<file path="src/rtl/midi_msg_parser_pkg.sv">
// rtl/midi_msg_parser_pkg.sv - shared MIDI constants, parser state and status-decode types
package midi_msg_parser_pkg;

    localparam int MIDI_PAYLOAD_BITS = 8;

    localparam logic [3:0] NOTE_OFF   = 4'h8;
    localparam logic [3:0] NOTE_ON    = 4'h9;
    localparam logic [3:0] POLY_AT    = 4'hA;
    localparam logic [3:0] CONTROL    = 4'hB;
    localparam logic [3:0] PROGRAM    = 4'hC;
    localparam logic [3:0] CHAN_AT    = 4'hD;
    localparam logic [3:0] PITCH_BEND = 4'hE;
    localparam logic [3:0] SYSTEM     = 4'hF;

    localparam logic [7:0] SYSEX    = 8'hF0;
    localparam logic [7:0] MTC_QF   = 8'hF1;
    localparam logic [7:0] SONG_POS = 8'hF2;
    localparam logic [7:0] SONG_SEL = 8'hF3;
    localparam logic [7:0] EOX      = 8'hF7;
    localparam logic [7:0] RT_MIN   = 8'hF8;

    typedef enum logic [2:0] {
        ST_IDLE,
        ST_DATA1,
        ST_DATA2,
        ST_SKIP,
        ST_SYSEX
    } parseState_t;

    typedef struct packed {
        logic       isNote;
        logic [1:0] dataLen;
        logic       isSysex;
        logic       isRealtime;
        logic       clearsRunning;
    } statusInfo_t;

endpackage

</file>
<file path="src/rtl/midi_status_decode.sv">
// rtl/midi_status_decode.sv - combinational classification of a MIDI status byte
module midi_status_decode
    import midi_msg_parser_pkg::*;
(
    input  logic [MIDI_PAYLOAD_BITS-1:0] statusByte,
    output statusInfo_t                  info
);

    always_comb begin
        info = '0;
        if (statusByte >= RT_MIN) begin
            info.isRealtime = 1'b1;
        end else if (statusByte[7:4] == SYSTEM) begin
            info.clearsRunning = 1'b1;
            case (statusByte)
                SYSEX:            info.isSysex = 1'b1;
                MTC_QF, SONG_SEL: info.dataLen = 2'd1;
                SONG_POS:         info.dataLen = 2'd2;
                EOX:              info.dataLen = 2'd0;
                default:          info.dataLen = 2'd0;
            endcase
        end else begin
            // data bytes (bit7 = 0) fall through to the all-zero default
            case (statusByte[7:4])
                NOTE_OFF, NOTE_ON: begin
                    info.isNote  = 1'b1;
                    info.dataLen = 2'd2;
                end
                POLY_AT, CONTROL, PITCH_BEND: info.dataLen = 2'd2;
                PROGRAM, CHAN_AT:             info.dataLen = 2'd1;
                default:                      info.dataLen = 2'd0;
            endcase
        end
    end

endmodule

</file>
<file path="src/rtl/midi_msg_parser.sv">
// rtl/midi_msg_parser.sv - MIDI byte parser emitting Note On/Off events; MIDI_RUNNING_STATUS_EN enables running status
module midi_msg_parser
    import midi_msg_parser_pkg::*;
#(
    parameter logic [3:0] CHANNEL = 4'd0,
    parameter bit         OMNI    = 1'b0
) (
    input  logic                         clk_i,
    input  logic                         rst_i,
    input  logic                         byteValid_i,
    input  logic [MIDI_PAYLOAD_BITS-1:0] byte_i,
    output logic                         msgValid_o,
    output logic                         noteOn_o,
    output logic [6:0]                   note_o,
    output logic [6:0]                   velocity_o,
    output logic [3:0]                   channel_o
);

`ifdef MIDI_RUNNING_STATUS_EN
    localparam bit RUN_EN = 1'b1;
`else
    localparam bit RUN_EN = 1'b0;
`endif

    parseState_t state, stateNext;
    logic [3:0]  chan, chanNext;
    logic        noteOnStat, noteOnStatNext;
    logic [6:0]  key, keyNext;
    logic [1:0]  skipLeft, skipLeftNext;
    logic [1:0]  skipLen, skipLenNext;
    logic        runOk, runOkNext;
    logic        fire;
    statusInfo_t info;

    midi_status_decode u_decode (
        .statusByte (byte_i),
        .info       (info)
    );

    always_ff @(posedge clk_i or posedge rst_i) begin
        if (rst_i) begin
            state      <= ST_IDLE;
            chan       <= 4'd0;
            noteOnStat <= 1'b0;
            key        <= 7'd0;
            skipLeft   <= 2'd0;
            skipLen    <= 2'd0;
            runOk      <= 1'b0;
        end else begin
            state      <= stateNext;
            chan       <= chanNext;
            noteOnStat <= noteOnStatNext;
            key        <= keyNext;
            skipLeft   <= skipLeftNext;
            skipLen    <= skipLenNext;
            runOk      <= runOkNext;
        end
    end

    always_comb begin
        stateNext      = state;
        chanNext       = chan;
        noteOnStatNext = noteOnStat;
        keyNext        = key;
        skipLeftNext   = skipLeft;
        skipLenNext    = skipLen;
        runOkNext      = runOk;
        fire           = 1'b0;
        if (byteValid_i) begin
            if (byte_i[7]) begin
                // real-time bytes leave every piece of parse state untouched
                if (!info.isRealtime) begin
                    chanNext       = byte_i[3:0];
                    noteOnStatNext = (byte_i[7:4] == NOTE_ON);
                    runOkNext      = !info.clearsRunning;
                    skipLenNext    = info.dataLen;
                    skipLeftNext   = info.dataLen;
                    if (info.isNote)
                        stateNext = ST_DATA1;
                    else if (info.isSysex)
                        stateNext = ST_SYSEX;
                    else if (info.dataLen != 2'd0)
                        stateNext = ST_SKIP;
                    else
                        stateNext = ST_IDLE;
                end
            end else begin
                case (state)
                    ST_DATA1: begin
                        keyNext   = byte_i[6:0];
                        stateNext = ST_DATA2;
                    end
                    ST_DATA2: begin
                        fire      = OMNI || (chan == CHANNEL);
                        stateNext = RUN_EN ? ST_DATA1 : ST_IDLE;
                    end
                    ST_SKIP: begin
                        if (skipLeft == 2'd1) begin
                            skipLeftNext = skipLen;
                            stateNext    = (RUN_EN && runOk) ? ST_SKIP : ST_IDLE;
                        end else begin
                            skipLeftNext = skipLeft - 2'd1;
                        end
                    end
                    default: stateNext = state;
                endcase
            end
        end
    end

    always_ff @(posedge clk_i or posedge rst_i) begin
        if (rst_i) begin
            msgValid_o <= 1'b0;
            noteOn_o   <= 1'b0;
            note_o     <= 7'd0;
            velocity_o <= 7'd0;
            channel_o  <= 4'd0;
        end else begin
            msgValid_o <= fire;
            if (fire) begin
                // a Note On with velocity 0 is reported as Note Off
                noteOn_o   <= noteOnStat && (byte_i[6:0] != 7'd0);
                note_o     <= key;
                velocity_o <= byte_i[6:0];
                channel_o  <= chan;
            end
        end
    end

endmodule

</file>
<file path="config.mk">
export PLATFORM = ihp-sg13g2
export DESIGN_NAME = midi_msg_parser
export DESIGN_NICKNAME = d
export VERILOG_FILES = /design/src/rtl/midi_msg_parser_pkg.sv /design/src/rtl/midi_status_decode.sv /design/src/rtl/midi_msg_parser.sv
export SDC_FILE = /design/constraint.sdc
export NUM_CORES = 1
export LEC_CHECK = 0
export BUFFER_PORTS_ARGS = -buffer_cell sg13g2_buf_4
export CAP_MARGIN = 20
export CELL_PAD_IN_SITES_DETAIL_PLACEMENT = 1
export CELL_PAD_IN_SITES_GLOBAL_PLACEMENT = 1
export CORE_MARGIN = 24
export CORE_UTILIZATION = 46
export CTS_CLUSTER_SIZE = 8
export DETAILED_ROUTE_END_ITERATION = 8
export PLACE_DENSITY = 0.91
export REMOVE_ABC_BUFFERS = 1
export SETUP_SLACK_MARGIN = 0.02
export SLEW_MARGIN = 20
export SYNTH_ARGS = -nofsm -noshare
export SYNTH_HDL_FRONTEND = slang
export SYNTH_HIERARCHICAL = 1
export SYNTH_SLANG_ARGS = --single-unit
</file>
<file path="constraint.sdc">
create_clock -name clk_i -period 1.2 [get_ports clk_i]
set_input_delay 0.12 -clock clk_i [delete_from_list [all_inputs] [get_ports clk_i]]
set_output_delay 0.12 -clock clk_i [all_outputs]
set_load 0.05 [all_outputs]
</file>
==> results of run 1 <==
[per-layer routing]
layer	vias to the layer above	GRT usage [%]	part of all wire (%)
Metal4	0	0.211	2.9
Metal1	643	-	-
Metal5	-	0	0
Metal2	592	13.2	56
Metal3	24	7.59	41
[through the flow]
stage / TNS (ns) / hold WS, ns
CTS: 0 / 0.0929
global placement: 0 / 0.270
floorplan: -2.80 / 0.228
detailed placement: -0.0759 / 0.270
finish: 0 / 0.0951
global route: 0 / 0.0892
[area by class of cell]
| class | count | area, um^2 | area share, % |
|---|---|---|---|
| timing repair buffer | 49 | 599 | 15.6 |
| clock buffer | 9 | 131 | 3.41 |
| multi-input combinational | 91 | 1130 | 29.6 |
| clock inverter | 1 | 5.44 | 0.142 |
| inverter | 9 | 49.0 | 1.28 |
| sequential | 39 | 1910 | 49.9 |
[sequential cells by signal (all words and copies together) (netlist names), 2 cells and up]
name / cells
key: 7
skipLeft: 2
state: 3
channel_o: 4
chan: 4
velocity_o: 7
skipLen: 2
note_o: 7
[repair_timing]
item | 4_1_cts | 5_1_grt
pin swaps | 0 | 1
endpoints found under the setup margin | 6 | 13
gates resized for setup | 1 | 0
setup buffers | 0 | 2
[report_power, final]
| group | total [mW] | internal [mW] | switching, mW |
|---|---|---|---|
| combinational | 0.875 | 0.390 | 0.485 |
| sequential | 2.37 | 2.23 | 0.131 |
| clock | 0.557 | 0.277 | 0.280 |
| total | 3.80 | 2.90 | 0.896 |
[worst max-delay path: cells and delay by family (launching register included)]
| kind | cells | cell delay, ns |
|---|---|---|
| buf+inv | 3 | 0.30 |
| mux | 1 | 0.16 |
| flops | 1 | 0.19 |
| simple gates | 3 | 0.33 |
[worst max-delay path by stage]
stage | end | slack (ns) | depth (start not counted)
after floorplan | noteOn_o | -0.18 | 4
after global placement | noteOn_o | 0.04 | 5
after detailed placement | note_o[4] | -0.02 | 5
after CTS | note_o[4] | 0.03 | 5
after global routing | velocity_o[1] | 0.03 | 7
final | velocity_o[1] | 0.11 | 7
[cells in the final DEF (no fill, tap or decap)]
cell type / instances
a21o_1: 3
a21oi_1: 5
a22oi_1: 2
and2_1: 2
buf_1: 13
buf_2: 5
buf_4: 39
buf_8: 1
dfrbpq_1: 39
inv_1: 10
mux2_1: 29
nand2_1: 6
nand2_2: 1
nand2b_1: 7
nand3_1: 3
nand3b_1: 2
nand4_1: 3
nor2_1: 4
nor2_2: 1
nor2b_1: 7
nor3_1: 2
nor4_1: 3
nor4_2: 2
o21ai_1: 7
or2_1: 1
or2_2: 1
==> results.yml, run 1 <==
job:
  cap_violations: 0
layout:
  final_area_um2: 3830
  area_delta_synth_final_pct: 19.6
  nNetsFinal: 210
  drive_above_1_share_pct: 25.3
  fillerInstances: 409
  instances_no_fill: 198
  fin_util_pct: 58.1
  antenna-diode-count: 0
logic_synthesis:
  yosysWarnings: 4
  syn_area_per_cell_um2: 22.2
  netlist_instances: 144
  syn_area_um2: 3200
sta:
  hold_viol_final: 0
  slew_headroom_pct: 90.9
  timing.final.ws_setup_ns: 0.105
  drv_fanout: 0
  rsz0062_at_grt: "no"
  fin_crit_ns: 1.09
  slew_viol_final: 0
  fin_crit_sh_pct: 91.2
  tightest_slew_ns: 0.228
  fmax_mhz: 914
  fin_skew_ns: 0.00539
  setup_violations: 0
placed_design:
  hpwlAfterDp_um: 4930
  place_ws_ns: -0.0158
  placed_cell_area_um2: 3670
  gp_congestion: 0.510
  placed_cells: 186
  port_buffers: 30
clocking:
  numCtsBuffers: 9
  clock_sinks: 39
  htreeDepth: 3
  clk_latency_ns: 0.22
  clockRootBuffer: "buf_4"
  cts_tree: "built"
  cts_hold_buf: 0
  clockBufferDepth: 2
  clk_pin_slew_ns: 0.04
worst_setup_path:
  critPathRequiredTime_ns: 1.30
  cp-start-kind: "flip-flop"
  worstPathCellList: "nor2_1 > nand3b_1 > nor4_2 > buf_2 > buf_1 > buf_1 > mux2_1"
  cp-startpoint: "chan[2]"
  rr_startpoint: "chan[2]"
  cpPeakStageDelay_ns: 0.19
  reg2reg_depth: 7
  crit_type: "flip-flop to flip-flop"
  r2r_setup_slack_ns: 0.11
  crit_path_top_delay_cell: "dfrbpq_1"
  reg2reg_to: "velocity_o[1]"
  arrival_ns: 1.20
  crit_fanout: 4
  cpMostUsedCell: "buf_1"
  cp-end-kind: "flip-flop"
global_route:
  antenna_found_initial: 0
  grt_pass1_wl_um: 9510
  grt_overflow: 0
  track_usage_pct: 5.08
  grt_pass1_vias: 1356
  grt_max_degree: 9
drt:
  ant_nets: 0
  routedLengthmetal2_um: 3410
  wl_per_cell_um: 30.9
  drtIter0Drc: 56
  vias_per_cell: 6.36
  firstDrtPassIters: 4
  drc_errors: 0
  wl_metal3_um: 2530
  vias: 1259
  wl_um: 6120
  wl_metal4_um: 178
worst_hold_path:
  min_to: "skipLeft[1]"
  min_path_type: "input pin to flip-flop"
  min_path_cells: 3
  worstHoldStart: "byteValid_i"
die:
  fp-row-count: 21
  fp.dieH_um: 131
  fp.dieW_um: 131
  coreArea_um2: 6590
  n_tap_cell: 0
  initial_core_util_pct: 48.6
  ios: 31
  fp.dieArea_um2: 17300
power:
  p_total_mw: 3.80
  ir_worst_vdd_mv: 4.27
  powerDensity_nw_per_um2: 992
  p_leak_nw: 179
status:
  outcome: "completed"
(Power assumes the default switching activity.)
==> inputs of run 2 (changes only) <==
--- a/config.mk
+++ b/config.mk
@@ -13,6 +13,7 @@
 export CORE_UTILIZATION = 46
 export CTS_CLUSTER_SIZE = 8
 export DETAILED_ROUTE_END_ITERATION = 8
+export GPL_TIMING_DRIVEN = 0
 export PLACE_DENSITY = 0.91
 export REMOVE_ABC_BUFFERS = 1
 export SETUP_SLACK_MARGIN = 0.02
==> constraint.sdc (replaced) <==
create_clock -name clk_i -period 1.2 [get_ports clk_i]
set_input_delay 0.12 -clock clk_i [delete_from_list [all_inputs] [get_ports clk_i]]
set_output_delay 0.12 -clock clk_i [all_outputs]
set_load 0.02 [all_outputs]
==> run 2 against run 1 <==
Against the previous run: clock skew down 0.0012 ns; sequential power about the same; non-clock buffer count down 3; combinational power down 23%; clock-buffer cell count unchanged; die area unchanged; total power down 4.5%; hold slack worse by 0.0029 ns; fmax down 4.4%; design area down 0.33%; routed wire length up 0.95%; first-iteration DRC count up 16%; largest power group unchanged.
==> results.yml, run 2 (synthesized netlist as in run 1, its figures left out) <==
sta:
  fin_skew_ns: 0.00422
  hold_viol_final: 0
  fin_crit_ns: 1.14
  slew_viol_final: 0
  rsz0062_at_grt: "yes"
  fin_crit_sh_pct: 95.4
  tightest_slew_ns: 0.236
  fmax_mhz: 873
  slew_headroom_pct: 90.6
  setup_violations: 0
  drv_fanout: 0
global_route:
  track_usage_pct: 5.20
  grt_max_degree: 9
  grt_pass1_wl_um: 9730
  antenna_found_initial: 0
  grt_overflow: 0
  grt_pass1_vias: 1373
die:
  initial_core_util_pct: 48.6
  coreArea_um2: 6590
  fp.dieArea_um2: 17300
  fp.dieW_um: 131
  n_tap_cell: 0
  fp.dieH_um: 131
  ios: 31
  fp-row-count: 21
drt:
  vias: 1256
  ant_nets: 0
  drtIter0Drc: 65
  drc_errors: 0
  firstDrtPassIters: 4
  vias_per_cell: 6.44
  wl_um: 6170
  wl_per_cell_um: 31.7
layout:
  drive_above_1_share_pct: 26.2
  biggestRegsByFlops: "key: 7 flops, note_o: 7 flops, velocity_o: 7 flops"
  layout_common_cells: "buf_4, dfrbpq_1, mux2_1, inv_1, buf_1"
  antenna-diode-count: 0
  nNetsFinal: 207
  fin_util_pct: 57.9
  area_delta_synth_final_pct: 19.2
  layout_commonest_cell: "buf_4"
  fillerInstances: 410
  multi_input_area_um2: 1130
  area.sequential_um2: 1910
clocking:
  htreeDepth: 3
  clock_sinks: 39
  numCtsBuffers: 9
  cts_tree: "built"
  clockBufferDepth: 2
  clk_latency_ns: 0.23
  clockRootBuffer: "buf_4"
  clk_pin_slew_ns: 0.04
  cts_hold_buf: 0
worst_setup_path:
  crit_type: "input pin to flip-flop"
  crit_fanout: 8
  critPathRequiredTime_ns: 1.31
  cp-end-kind: "flip-flop"
  arrival_ns: 1.26
  cp-start-kind: "input pin"
job:
  cap_violations: 0
placed_design:
  hpwlAfterDp_um: 4720
  port_buffers: 30
  gp_congestion: 0.503
power:
  ir_worst_vdd_mv: 4.81
  p_leak_nw: 179
  powerDensity_nw_per_um2: 950
  p_total_mw: 3.63
worst_hold_path:
  min_path_type: "input pin to flip-flop"
status:
  outcome: "completed"
==> run 2: cell types whose count changed in the layout (fill, tap and decap cells not counted), sizes merged <==
cell / delta
buf: -3
==> run 2: critical path: stages <==
cell and delay (ns):
buf_4 0.07, buf_1 0.15, nand4_1 0.14, buf_2 0.12
nor2_1 0.08, nand3b_1 0.13, buf_1 0.22, o21ai_1 0.11
a21o_1 0.12
==> run 2: path summary, 6_finish.rpt <==
check / from / end / slack, ns / cells after the start
max: byte_i[7] / state[0] / 0.06 / 9
min: byteValid_i / skipLeft[1] / 0.09 / 3
max reg2reg: state[0] / velocity_o[6] / 0.10 / 6
min reg2reg: channel_o[2] / channel_o[2] / 0.28 / 1
max in group asynchronous: rst_i / note_o[3] / 0.45 / 5
min in group asynchronous: rst_i / velocity_o[4] / 0.43 / 4
==> run 2: area by class of cell <==
cell class,instances,share of cell area [%]
Clock buffer,9,3.42
Timing Repair Buffer,46,15.3
Sequential cell,39,50.1
Inverter,9,1.28
Clock inverter,1,0.143
Multi-Input combinational cell,91,29.7
==> run 2: metrics by stage <==
step           hold WS [ns]  std cells  setup WS (ns)  instance area, um^2  setup TNS [ns]
2_1_floorplan         0.228        139         -0.178                 3090           -2.80
3_3_place_gp          0.270        169         -0.421                 3530          -10.75
3_5_place_dp          0.270        182         -0.170                 3620           -2.58
4_1_cts              0.0784        193         0.0277                 3780               0
5_1_grt              0.0764        195        -0.0328                 3820         -0.0468
6_report             0.0922        195         0.0550                 3820               0
==> run 2: timing repair <==
| item | in CTS | in global routing |
|---|---|---|
| setup buffers | 1 | 2 |
| setup endpoints to repair | 12 | 18 |
| pin swaps | 1 | 3 |
| resized for setup | 3 | 4 |
| hold endpoints to repair | 0 | 0 |
==> run 2: power breakdown <==
group          switching, mW  internal, mW
combinational          0.295         0.377
sequential             0.157          2.24
clock                  0.282         0.277
total                  0.735          2.89
==> run 2: layer usage <==
metal   global-route usage, %  routed length, um  vias up
Metal5                      0                  0        -
Metal4                      0                149        0
Metal3                   7.63               2470       26
Metal2                   13.9               3550      594
Metal1                      -                  -      636
==> inputs of run 3 (changes only) <==
--- a/config.mk
+++ b/config.mk
@@ -9,7 +9,6 @@
 export CAP_MARGIN = 20
 export CELL_PAD_IN_SITES_DETAIL_PLACEMENT = 1
 export CELL_PAD_IN_SITES_GLOBAL_PLACEMENT = 1
-export CORE_MARGIN = 24
 export CORE_UTILIZATION = 46
 export CTS_CLUSTER_SIZE = 8
 export DETAILED_ROUTE_END_ITERATION = 8
==> run 3 against run 2 <==
Against the previous run: combinational power shrank 0.9%; sequential power is essentially flat; via count grew 3.6%; hold slack gained 0.016 ns; clock power grew 2%.
==> results.yml, run 3 (synthesized netlist as in run 1, its figures left out) <==
placed_design:
  hpwlAfterDp_um: 4600
  placed_cells: 182
  port_buffers: 30
  gp_congestion: 0.460
drt:
  vias_per_cell: 6.64
  firstDrtPassIters: 4
  wl_um: 6090
  drtIter0Drc: 69
  drc_errors: 0
  wl_per_cell_um: 31.1
  vias: 1301
  ant_nets: 0
global_route:
  grt_pass1_wl_um: 9680
  grt_pass1_vias: 1389
  grt_max_degree: 9
  grt_overflow: 0
  track_usage_pct: 6.39
  antenna_found_initial: 0
sta:
  tightest_slew_ns: 0.244
  hold_viol_final: 0
  setup_tns_ns: 0
  fin_skew_ns: 0.00946
  setup_violations: 0
  fin_crit_sh_pct: 93.9
  slew_viol_final: 0
  rsz0062_at_grt: "yes"
  fmax_mhz: 888
  fin_crit_ns: 1.13
  drv_fanout: 0
  whs_ns: 0.109
  slew_headroom_pct: 90.3
worst_setup_path:
  critPathRequiredTime_ns: 1.30
  cp-start-kind: "flip-flop"
  arrival_ns: 1.23
  cp-end-kind: "flip-flop"
  reg2reg_depth: 6
  crit_type: "flip-flop to flip-flop"
  crit_fanout: 7
clocking:
  clockBufferDepth: 2
  htreeDepth: 3
  clk_latency_ns: 0.22
  cts_tree: "built"
  clockRootBuffer: "buf_4"
  clock_sinks: 39
  numCtsBuffers: 9
  cts_hold_buf: 0
  clk_pin_slew_ns: 0.04
die:
  fp.dieW_um: 118
  fp.dieH_um: 118
  ios: 31
  fp-row-count: 21
  coreArea_um2: 6590
  fp.dieArea_um2: 14000
  initial_core_util_pct: 48.6
  n_tap_cell: 0
power:
  powerDensity_nw_per_um2: 952
  p_leak_nw: 179
  ir_worst_vdd_mv: 6.50
layout:
  nNetsFinal: 208
  biggestRegsByFlops: "key: 7 flops, note_o: 7 flops, velocity_o: 7 flops"
  area_delta_synth_final_pct: 19.0
  instances_no_fill: 196
  layout_commonest_cell: "buf_4"
  drive_above_1_share_pct: 25.5
  layout_common_cells: "buf_4, dfrbpq_1, mux2_1, buf_1, inv_1"
  antenna-diode-count: 0
worst_hold_path:
  min_path_type: "input pin to flip-flop"
  min_path_cells: 3
status:
  outcome: "completed"
job:
  cap_violations: 0
==> run 3: cell types whose count changed in the layout (fill, tap and decap cells not counted) <==
cell	previous run	this run
buf_1	10	12
buf_4	43	41
buf_2	2	3
==> run 3: cell type report <==
class                      instances  area, um^2
inverter                           9        49.0
clock buffer                       9         131
sequential                        39        1910
clock inverter                     1        5.44
timing repair buffer              47         579
multi-input combinational         91        1130
fill                             410        2780
==> run 3: critical path, cell delays in order (launching register included) <==
cell      delay [ns]
dfrbpq_1        0.21
nor2_2          0.11
nand2_2         0.08
nor4_2          0.16
buf_4           0.14
buf_2           0.12
mux2_1          0.19
==> run 3: metal layers <==
metal	routed length, um	track usage, %	vias up
Metal5	0	0	-
Metal4	165	0	0
Metal3	2500	9.40	39
Metal2	3420	17.1	616
Metal1	-	-	646
==> run 3: stage by stage <==
step | area [um^2] | power, mW | worst slack (ns) | util (%)
2_1_floorplan | 3090 | 2.74 | -0.178 | -
3_3_place_gp | 3530 | 3.02 | -0.418 | 53.5
3_5_place_dp | 3620 | 3.08 | -0.222 | 55.0
4_1_cts | 3780 | 3.65 | 0.0180 | 57.4
5_1_grt | 3810 | 3.78 | 0.00175 | 57.8
6_report | 3810 | 3.63 | 0.0737 | 57.8
==> run 3: report_power, final <==
group,total [mW],switching (mW),internal [mW]
Combinational,0.666,0.290,0.376
Sequential,2.39,0.157,2.24
Clock,0.568,0.290,0.277
Total,3.63,0.737,2.89
==> run 3: final timing paths <==
check / start / end / slack (ns)
min in group asynchronous: rst_i / state[0] / 0.34
min reg2reg: channel_o[2] / channel_o[2] / 0.28
max in group asynchronous: rst_i / channel_o[0] / 0.55
max: state[2] / velocity_o[5] / 0.07
min: byteValid_i / skipLeft[1] / 0.11
max reg2reg: state[2] / velocity_o[5] / 0.07
==> run 3: what timing repair did <==
action                                 4_1_cts  5_1_grt
endpoints found under the hold margin        0        0
setup endpoints to repair                   12       20
pin swaps                                    1        2
setup buffers                                1        3
gates cloned                                 0        0
resized for setup                            3        2
